<file path="src/rtl/vga_sync_if.sv">
// Raster timing bundle from vga_sync to the sprite/obstacle renderers.
// All signals describe the same pixel (x,y) in a given clock cycle.
interface vga_sync_if;
  logic       hsync;
  logic       vsync;
  logic       video_on;
  logic [9:0] x;
  logic [9:0] y;
  logic       line_start;
  logic       frame_start;

  modport master (output hsync, vsync, video_on, x, y, line_start, frame_start);
  modport slave  (input  hsync, vsync, video_on, x, y, line_start, frame_start);
endinterface

</file>
<file path="src/rtl/vga_sync.sv">
// 640x480@60 raster generator: free-running h/v counters with registered sync,
// blanking and coordinate outputs, all derived from next-count values.
module vga_sync #(
  parameter int H_VISIBLE = 640,
  parameter int H_FP      = 16,
  parameter int H_SYNC    = 96,
  parameter int H_BP      = 48,
  parameter int V_VISIBLE = 480,
  parameter int V_FP      = 10,
  parameter int V_SYNC    = 2,
  parameter int V_BP      = 33,
  parameter bit SYNC_POL  = 1'b0
) (
  input  logic       clk,
  input  logic       rst,
  vga_sync_if.master vga_o
);
  localparam int H_TOTAL = H_VISIBLE + H_FP + H_SYNC + H_BP;
  localparam int V_TOTAL = V_VISIBLE + V_FP + V_SYNC + V_BP;

  if (H_TOTAL > 1024 || V_TOTAL > 1024) begin : g_bad_timing
    $error("vga_sync: H_TOTAL/V_TOTAL must not exceed 1024");
  end

  // One spare bit keeps compares exact even when a total reaches 1024.
  localparam logic [10:0] H_LAST = 11'(H_TOTAL - 1);
  localparam logic [10:0] V_LAST = 11'(V_TOTAL - 1);
  localparam logic [10:0] H_VIS  = 11'(H_VISIBLE);
  localparam logic [10:0] V_VIS  = 11'(V_VISIBLE);
  localparam logic [10:0] HS_BEG = 11'(H_VISIBLE + H_FP);
  localparam logic [10:0] HS_END = 11'(H_VISIBLE + H_FP + H_SYNC);
  localparam logic [10:0] VS_BEG = 11'(V_VISIBLE + V_FP);
  localparam logic [10:0] VS_END = 11'(V_VISIBLE + V_FP + V_SYNC);

  logic [10:0] x_q, x_d, y_q, y_d;
  logic        hsync_q, hsync_d, vsync_q, vsync_d;
  logic        video_on_q, video_on_d;
  logic        line_start_q, line_start_d, frame_start_q, frame_start_d;

  always_comb begin
    x_d = (x_q == H_LAST) ? 11'd0 : x_q + 11'd1;
    y_d = y_q;
    if (x_q == H_LAST) y_d = (y_q == V_LAST) ? 11'd0 : y_q + 11'd1;

    video_on_d    = (x_d < H_VIS) && (y_d < V_VIS);
    hsync_d       = (x_d >= HS_BEG && x_d < HS_END) ? SYNC_POL : ~SYNC_POL;
    vsync_d       = (y_d >= VS_BEG && y_d < VS_END) ? SYNC_POL : ~SYNC_POL;
    line_start_d  = (x_d == 11'd0);
    frame_start_d = (x_d == 11'd0) && (y_d == 11'd0);
  end

  // Reset parks on the last pixel so the first edge lands on (0,0).
  always_ff @(posedge clk or posedge rst) begin
    if (rst) begin
      x_q           <= H_LAST;
      y_q           <= V_LAST;
      hsync_q       <= ~SYNC_POL;
      vsync_q       <= ~SYNC_POL;
      video_on_q    <= 1'b0;
      line_start_q  <= 1'b0;
      frame_start_q <= 1'b0;
    end else begin
      x_q           <= x_d;
      y_q           <= y_d;
      hsync_q       <= hsync_d;
      vsync_q       <= vsync_d;
      video_on_q    <= video_on_d;
      line_start_q  <= line_start_d;
      frame_start_q <= frame_start_d;
    end
  end

  assign vga_o.x           = x_q[9:0];
  assign vga_o.y           = y_q[9:0];
  assign vga_o.hsync       = hsync_q;
  assign vga_o.vsync       = vsync_q;
  assign vga_o.video_on    = video_on_q;
  assign vga_o.line_start  = line_start_q;
  assign vga_o.frame_start = frame_start_q;
endmodule

</file>
<file path="src/flat_wrapper.sv">
// flat-port wrapper written by rule: the top's interface ports become plain ports
module vga_sync_flat 
#(
  parameter int H_VISIBLE = 640,
  parameter int H_FP      = 16,
  parameter int H_SYNC    = 96,
  parameter int H_BP      = 48,
  parameter int V_VISIBLE = 480,
  parameter int V_FP      = 10,
  parameter int V_SYNC    = 2,
  parameter int V_BP      = 33,
  parameter bit SYNC_POL  = 1'b0
)
  (clk, rst, vga_o_hsync, vga_o_vsync, vga_o_video_on, vga_o_x, vga_o_y, vga_o_line_start, vga_o_frame_start);
  vga_sync_if vga_o_i ();
  input  logic clk;
  input  logic rst;
  output wire logic [$bits(vga_o_i.hsync)-1:0] vga_o_hsync;
  output wire logic [$bits(vga_o_i.vsync)-1:0] vga_o_vsync;
  output wire logic [$bits(vga_o_i.video_on)-1:0] vga_o_video_on;
  output wire logic [$bits(vga_o_i.x)-1:0] vga_o_x;
  output wire logic [$bits(vga_o_i.y)-1:0] vga_o_y;
  output wire logic [$bits(vga_o_i.line_start)-1:0] vga_o_line_start;
  output wire logic [$bits(vga_o_i.frame_start)-1:0] vga_o_frame_start;
  assign vga_o_hsync = vga_o_i.hsync;
  assign vga_o_vsync = vga_o_i.vsync;
  assign vga_o_video_on = vga_o_i.video_on;
  assign vga_o_x = vga_o_i.x;
  assign vga_o_y = vga_o_i.y;
  assign vga_o_line_start = vga_o_i.line_start;
  assign vga_o_frame_start = vga_o_i.frame_start;
  vga_sync #(.H_VISIBLE(H_VISIBLE), .H_FP(H_FP), .H_SYNC(H_SYNC), .H_BP(H_BP), .V_VISIBLE(V_VISIBLE), .V_FP(V_FP), .V_SYNC(V_SYNC), .V_BP(V_BP), .SYNC_POL(SYNC_POL)) u_core (.clk(clk), .rst(rst), .vga_o(vga_o_i));
endmodule
</file>
<file path="config.mk">
export PLATFORM = ihp-sg13g2
export DESIGN_NAME = vga_sync_flat
export DESIGN_NICKNAME = d
export VERILOG_FILES = /design/src/rtl/vga_sync_if.sv /design/src/rtl/vga_sync.sv /design/src/flat_wrapper.sv
export SDC_FILE = /design/constraint.sdc
export NUM_CORES = 1
export LEC_CHECK = 0
export BUFFER_PORTS_ARGS = -buffer_cell sg13g2_buf_2
export CORE_AREA = 25 25 93 96
export CTS_BUF_LIST = sg13g2_buf_4
export CTS_CLUSTER_SIZE = 8
export DETAILED_ROUTE_END_ITERATION = 12
export DIE_AREA = 0 0 118 121
export PLACE_DENSITY_LB_ADDON = 0.08
export SLEW_MARGIN = 25
export SYNTH_ARGS = -nofsm -noshare
export SYNTH_HDL_FRONTEND = slang
export SYNTH_SLANG_ARGS = --single-unit
</file>
<file path="constraint.sdc">
create_clock -name clk -period 2.8 [get_ports clk]
set_input_delay 0.28 -clock clk [delete_from_list [all_inputs] [get_ports clk]]
set_output_delay 0.28 -clock clk [all_outputs]
set_load 0.005 [all_outputs]
</file>
==> impl_metrics.toml, run 1 <==
[die]
dieArea_sq_mm = 0.01428
die_height_um = 121
die_w_um = 118
core_sq_mm = 0.004572
initial_core_util_pct = 58.61
rows = 18
ios = 27
tap_cells = 0

[routing]
post-route-drc-count = 0
vias_per_cell = 6.495
drt_pass1_iterations = 4
final_antenna_net_count = 0
vias = 1208
routed_wirelength_mm = 4.669
avgRoutedWirePerCell_um = 25.10
metal2Wirelength_mm = 2.522
wl_metal3_mm = 2.027
drtIter0Drc = 80
wl_metal4_um = 119

[cts]
htreeDepth = 2
cts_setup_buffers = 0
cts_root_buffer = "buf_4"
cts_buffers = 5
cts_sinks = 27
cts_tree = "done"
cts_hold_buf = 0
cts_max_path_buffers = 2
cts_resized = 0
clkLatencyLatePin_ns = 0.20
path_clk_slew_ns = 0.05

[setup_path]
critPathRequiredTime_ns = 2.85
r2r_slack_ns = 1.27
ff2ff_path_depth = 6
critPathCaptureType = "flop"
arrival_ns = 1.58
crit_type = "reg -> reg"
worst-path-max-fanout = 6
cp-start-kind = "flop"

[synthesis]
synthTopCellsByArea = "dfrbpq_1 (49%), buf_1 (5.4%), xnor2_1 (4.9%)"
synth_top_area_share_pct = 49.36
yosys_warnings = 1
synth_most_common_cell = "dfrbpq_1"
synth_flop_cell = "dfrbpq_1"
yosysSeqAreaShare_pct = 49.36
syn_nets = 172
synth_area_leader_cell = "dfrbpq_1"
ys_types = 27
syn_inst = 170
syn_avg_cell_area_sq_um = 15.76
syn_area_sq_mm = 0.002680
ys_ff_latch = 27
synthTopCellsByCount = "dfrbpq_1 (27), buf_1 (20), inv_1 (18), nor2_1 (13), nand2_1 (12)"

[finish]
fillers = 239
final_area_sq_mm = 0.002863
antenna_cells = 0
finalNetCount = 189
drive_gt1_share_pct = 17.74
syn2layout_area_growth_pct = 6.838

[sta]
period_needed_ns = 1.532
slew_viol_final = 0
max_freq_ghz = 0.6529
setup-tns-final_ns = 0
drv_fanout = 0
hold_viol = 0
max-slew-margin-rel_pct = 87.28
rsz0062_at_grt = "no"
setup_viol = 0
finClkSkew_ns = 0.008608
min_period_over_period_pct = 54.70
worst_pin_slew_ns = 0.3190

[grt]
grt_max_degree = 9
grt_pass1_vias = 1147
grt_overflow = 0
grt_usage_pct = 4.691
antenna_found_initial = 0
grt_pass1_wl_mm = 7.315

[min_path]
hp-class = "reg -> reg"
hold_depth = 1

[placed_design]
place_congestion = 0.5007
dpl_cell_area_sq_mm = 0.002785
io_buffers = 26
place_hpwl_mm = 3.701

[power]
powerDensity_mw_per_mm2 = 227.3
ir_drop_uv = 1842
power_leakage_uw = 0.1195

[run]
cap_violations = 0

[status]
outcome = "completed"
==> flip-flops by register name, indices dropped and copies added, names as in the netlist <==
register                  cells
u_core.vga_o.line_start       1
u_core.vga_o.hsync            1
u_core.x_q                   11
u_core.y_q                   11
u_core.vga_o.video_on         1
u_core.vga_o.vsync            1
u_core.vga_o.frame_start      1
==> report_power, final <==
group / total, uW / internal, uW / switching, uW
combinational: 6.06 / 1.04 / 5.01
sequential: 497 / 497 / 0
clock: 148 / 67.2 / 80.5
==> cell families (layout without fill, tap and decap cells) <==
group | after synthesis | after routing | synth area share [%]
simple gates | 72 | 72 | 26.74
buf+inv | 40 | 56 | 10.16
flops | 27 | 27 | 49.36
compound gates | 19 | 19 | 7.242
xor+xnor | 12 | 12 | 6.500
==> routing by layer <==
metal	GRT usage (%)	part of all wire (%)	vias up
Metal3	6.887	43	32
Metal4	0	2.5	0
Metal1	-	-	617
Metal5	0	0	-
Metal2	12.66	54	559
==> worst max-delay path, cell delays in order (launching register included) <==
cell and delay, ns:
dfrbpq_1 0.23, or4_1 0.27, or4_1 0.28, buf_1 0.14, o21ai_1 0.16, nand2_1 0.12
a221oi_1 0.18
==> worst paths after layout <==
| check | from | end |
|---|---|---|
| max | u_core.x_q[10]$_DFF_PP0_ | u_core.vga_o.video_on$_DFF_PP0_ |
| min | u_core.x_q[0]$_DFF_PP1_ | u_core.x_q[0]$_DFF_PP1_ |
| min reg2reg | u_core.x_q[0]$_DFF_PP1_ | u_core.x_q[0]$_DFF_PP1_ |
| max in group asynchronous | rst | u_core.y_q[0]$_DFF_PP0_ |
| min in group asynchronous | rst | u_core.x_q[2]$_DFF_PP1_ |
| max reg2reg | u_core.x_q[10]$_DFF_PP0_ | u_core.vga_o.video_on$_DFF_PP0_ |
==> layout make-up <==
class                      count  area (sq um)  share of cell area (%)
multi-input combinational    103          1085                   37.90
clock inverter                 1         5.443                  0.1901
sequential                    27          1323                   46.20
clock buffer                   5         72.58                   2.535
inverter                      18         97.98                   3.422
timing repair buffer          32         279.4                   9.759
==> through the flow <==
| step | power (uW) | std cells | hold slack (ns) | util [%] | worst slack (ns) |
|---|---|---|---|---|---|
| after detailed placement | 509.8 | 180 | 0.3073 | 60.91 | 1.298 |
| after floorplan | 507.3 | 170 | 0.2752 | - | 1.542 |
| final | 650.7 | 186 | 0.3192 | 62.62 | 1.268 |
| after CTS | 653.1 | 186 | 0.3220 | 62.62 | 1.274 |
| after global placement | 509.5 | 180 | 0.2980 | 60.91 | 1.353 |
| after global routing | 666.6 | 186 | 0.3328 | 62.62 | 1.152 |
==> layout by cell type, fill, tap and decap left out <==
cell      count
dfrbpq_1     27
buf_2        26
inv_1        19
nor2_1       13
nand2_1      12
o21ai_1      10
xnor2_1       9
nand3_1       8
nor3_1        7
buf_1         6
or4_1         5
buf_4         5
nor4_1        4
nand3b_1      4
nand4_1       4
xor2_1        3
and4_1        3
a21oi_1       3
or2_1         2
a21o_1        2
nor4_2        2
a22oi_1       2
and2_1        2
nand2b_1      2
or3_1         2
a221oi_1      2
and3_1        1
nor2b_1       1
Power figures use the tool's default switching activity.
==> run 2, diff against run 1 <==
--- a/config.mk
+++ b/config.mk
@@ -5,12 +5,13 @@
 export SDC_FILE = /design/constraint.sdc
 export NUM_CORES = 1
 export LEC_CHECK = 0
+export ABC_AREA = 1
 export BUFFER_PORTS_ARGS = -buffer_cell sg13g2_buf_2
-export CORE_AREA = 25 25 93 96
+export CORE_AREA = 25 25 94 97
 export CTS_BUF_LIST = sg13g2_buf_4
 export CTS_CLUSTER_SIZE = 8
 export DETAILED_ROUTE_END_ITERATION = 12
-export DIE_AREA = 0 0 118 121
+export DIE_AREA = 0 0 119 122
 export PLACE_DENSITY_LB_ADDON = 0.08
 export SLEW_MARGIN = 25
 export SYNTH_ARGS = -nofsm -noshare
==> constraint.sdc (replaced) <==
create_clock -name clk -period 1.5 [get_ports clk]
set_input_delay 0.15 -clock clk [delete_from_list [all_inputs] [get_ports clk]]
set_output_delay 0.15 -clock clk [all_outputs]
set_load 0.005 [all_outputs]
==> run 2 against run 1 <==
  * Via count down 0.25%
  * Critical path type unchanged
  * Die area grew 1.7%
  * Cell count is 26% higher
  * Clock skew shrank 0.0064 ns
  * Largest cell class unchanged
==> impl_metrics.toml, run 2 <==
[status]
outcome = "completed"

[setup_path]
cp_top_family = "simple AND/OR/NAND/NOR gates"
r2r_slack_ns = 0.01
worst-path-max-fanout = 3
crit_path_max_incr_delay_ns = 0.19
reg2reg_from = "u_core.x_q[1]$_DFF_PP1_"
cp_slowest_cell = "dfrbpq_2"
critPathBufInv = 2
timing.critical_path.mode_cell = "nor2_2"
worstSetupPathDepth = 13
crit_type = "reg -> reg"
rr_endpoint = "u_core.vga_o.frame_start$_DFF_PP0_"
path_cells = "nor2_2 -> buf_2 -> nand3_1 -> nor2_2 -> nand2_2 -> nor2_2 -> nand2_2 -> nor2b_2 -> xnor2_1 -> inv_1 -> a21oi_2 -> nand3_1 -> nor2_1"
ff2ff_path_depth = 13
critPathRequiredTime_ns = 1.58
arrival_ns = 1.56
critPathCaptureType = "flop"
cp-start-kind = "flop"

[routing]
post-route-drc-count = 0
metal2Wirelength_mm = 2.815
drtIter0Drc = 52
avgRoutedWirePerCell_um = 21.21
final_antenna_net_count = 0
wl_metal4_um = 148
vias_per_cell = 5.150
routed_wirelength_mm = 4.964
wl_metal3_mm = 2.001
drt_pass1_iterations = 4
vias = 1205

[placed_design]
dpl_cell_area_sq_mm = 0.002791
io_buffers = 26
place_congestion = 0.4914
place_hpwl_mm = 3.576

[sta]
finClkSkew_ns = 0.002236
max_freq_ghz = 0.6728
setup_viol = 0
max-slew-margin-rel_pct = 91.03
drv_fanout = 0
hold_viol = 0
worst_pin_slew_ns = 0.2250
slew_viol_final = 0
period_needed_ns = 1.486
rsz0062_at_grt = "yes"
min_period_over_period_pct = 99.09

[synthesis]
synth_flop_cell = "dfrbpq_1"
synthTopCellsByArea = "dfrbpq_1 (52%), nand2_1 (6.8%), nor2_1 (6.8%)"
syn_area_sq_mm = 0.002562
ys_types = 21
yosysSeqAreaShare_pct = 51.63
synth_top_area_share_pct = 51.63
syn_avg_cell_area_sq_um = 14.47
ys_ff_latch = 27
synthTopCellsByCount = "dfrbpq_1 (27), inv_1 (27), nand2_1 (24), nor2_1 (24), buf_1 (20)"
syn_inst = 177
syn_nets = 179
synth_area_leader_cell = "dfrbpq_1"
yosys_warnings = 1

[cts]
cts_tree = "done"
cts_root_buffer = "buf_4"
path_clk_slew_ns = 0.05
cts_buffers = 5
cts_max_path_buffers = 2
htreeDepth = 2
clkLatencyLatePin_ns = 0.20
cts_sinks = 27

[finish]
mostFrequentLayoutCells = "buf_1 (42), buf_2 (29), inv_1 (25)"
antenna_cells = 0
largestRegisters = "u_core.x_q x11, u_core.y_q x11"
drive_gt1_share_pct = 28.21
final_area_sq_mm = 0.003126
fin_util_pct = 67.41
finalNetCount = 237
final_common_cell = "buf_1"
syn2layout_area_growth_pct = 22.03

[power]
power_leakage_uw = 0.1049
swShare_pct = 12.79
power.internal_uw = 1057
power.share.clock_pct = 22.3
ir_drop_uv = 2384
combPwrFrac_pct = 1.0
p_sw_uw = 155.0
powerDensity_mw_per_mm2 = 387.8
sequentialPowerShare_pct = 76.7

[grt]
grt_pass1_wl_mm = 7.063
grt_max_degree = 9
grt_pass1_vias = 1166
grt_usage_pct = 4.527
grt_overflow = 0
antenna_found_initial = 0

[die]
rows = 18
die_w_um = 119
tap_cells = 0
ios = 27
die_height_um = 122
initial_core_util_pct = 55.24
dieArea_sq_mm = 0.01452
core_sq_mm = 0.004638

[run]
cap_violations = 0

[min_path]
hp-class = "in -> async"
run 2: cell types whose count changed after synthesis, sizes merged, moves of 3 or more:
cell,delta
and4,-3
inv,+11
nand2,+16
nand3,+4
nand3b,-3
nor2,+15
nor2b,+7
nor4,-5
o21ai,-10
or4,-5
xor2,-3
run 2: timing repair:
item                       4_1_cts  5_1_grt
hold buffers                     0        0
gates resized for setup          2       18
setup endpoints to repair        3        7
pin swaps                        0       12
setup buffers                    1       25
run 2: layout make-up:
type                       count  area, sq um
clock buffer                   5        72.58
clock inverter                 1        5.443
fill                         265         1511
inverter                      29        166.9
multi-input combinational    101        985.2
sequential                    27         1328
timing repair buffer          71        567.9
run 2: power groups by stage:
stage / Sequential [uW] / Combinational [uW] / Clock, uW
after global placement: 940 / 12.2 / 0
after floorplan: 940 / 6.74 / 0
final: 930 / 11.9 / 271
after detailed placement: 940 / 12.3 / 0
after CTS: 928 / 12.2 / 279
after global routing: 928 / 13.4 / 304
run 2: cells by family (layout without fill, tap and decap cells):
kind of cell / Yosys count / in the layout / share of synthesized area, %
AOI/OAI and AO/OA: 3 / 3 / 1.062
xor gates and xnor gates: 8 / 8 / 4.533
buffers and inverters: 49 / 106 / 11.97
DFF: 27 / 27 / 51.63
muxes: 2 / 2 / 1.416
and+or+nand+nor: 88 / 88 / 29.39
run 2: per-layer routing:
layer	GRT usage, %	share of wire, %	up-vias
Metal4	0	3.0	0
Metal5	0	0	-
Metal2	11.43	57	517
Metal1	-	-	658
Metal3	7.231	40	30
run 2: worst max-delay path by stage:
| stage | to | start |
|---|---|---|
| 4_1_cts | u_core.vga_o.frame_start$_DFF_PP0_ | u_core.x_q[1]$_DFF_PP1_ |
| 3_3_place_gp | u_core.vga_o.frame_start$_DFF_PP0_ | u_core.x_q[1]$_DFF_PP1_ |
| 2_1_floorplan | u_core.vga_o.vsync$_DFF_PP1_ | u_core.x_q[0]$_DFF_PP1_ |
| 5_1_grt | u_core.vga_o.frame_start$_DFF_PP0_ | u_core.x_q[1]$_DFF_PP1_ |
| 3_5_place_dp | u_core.vga_o.hsync$_DFF_PP1_ | u_core.x_q[1]$_DFF_PP1_ |
| 6_report | u_core.vga_o.frame_start$_DFF_PP0_ | u_core.x_q[1]$_DFF_PP1_ |
run 2: worst register-to-register path, stage delays in order, from the launching register on:
cell      delay, ns
dfrbpq_2       0.19
nor2_2         0.08
buf_2          0.09
nand3_1        0.11
nor2_2         0.12
nand2_2        0.09
nor2_2         0.09
nand2_2        0.09
nor2b_2        0.09
xnor2_1        0.13
inv_1          0.07
a21oi_2        0.08
nand3_1        0.08
nor2_1         0.06
run 2: metrics by stage:
step,hold WS [ns],cells,worst slack [ns],power [uW],TNS (ns)
finish,0.2032,234,0.01367,1212,0
global route,0.1981,234,-0.1548,1245,-0.6452
CTS,0.1947,209,0.01102,1218,0
detailed placement,0.2801,202,-0.06185,952.4,-0.1360
global placement,0.2758,202,0.0001482,952.3,0
floorplan,0.2657,177,0.1395,946.9,0
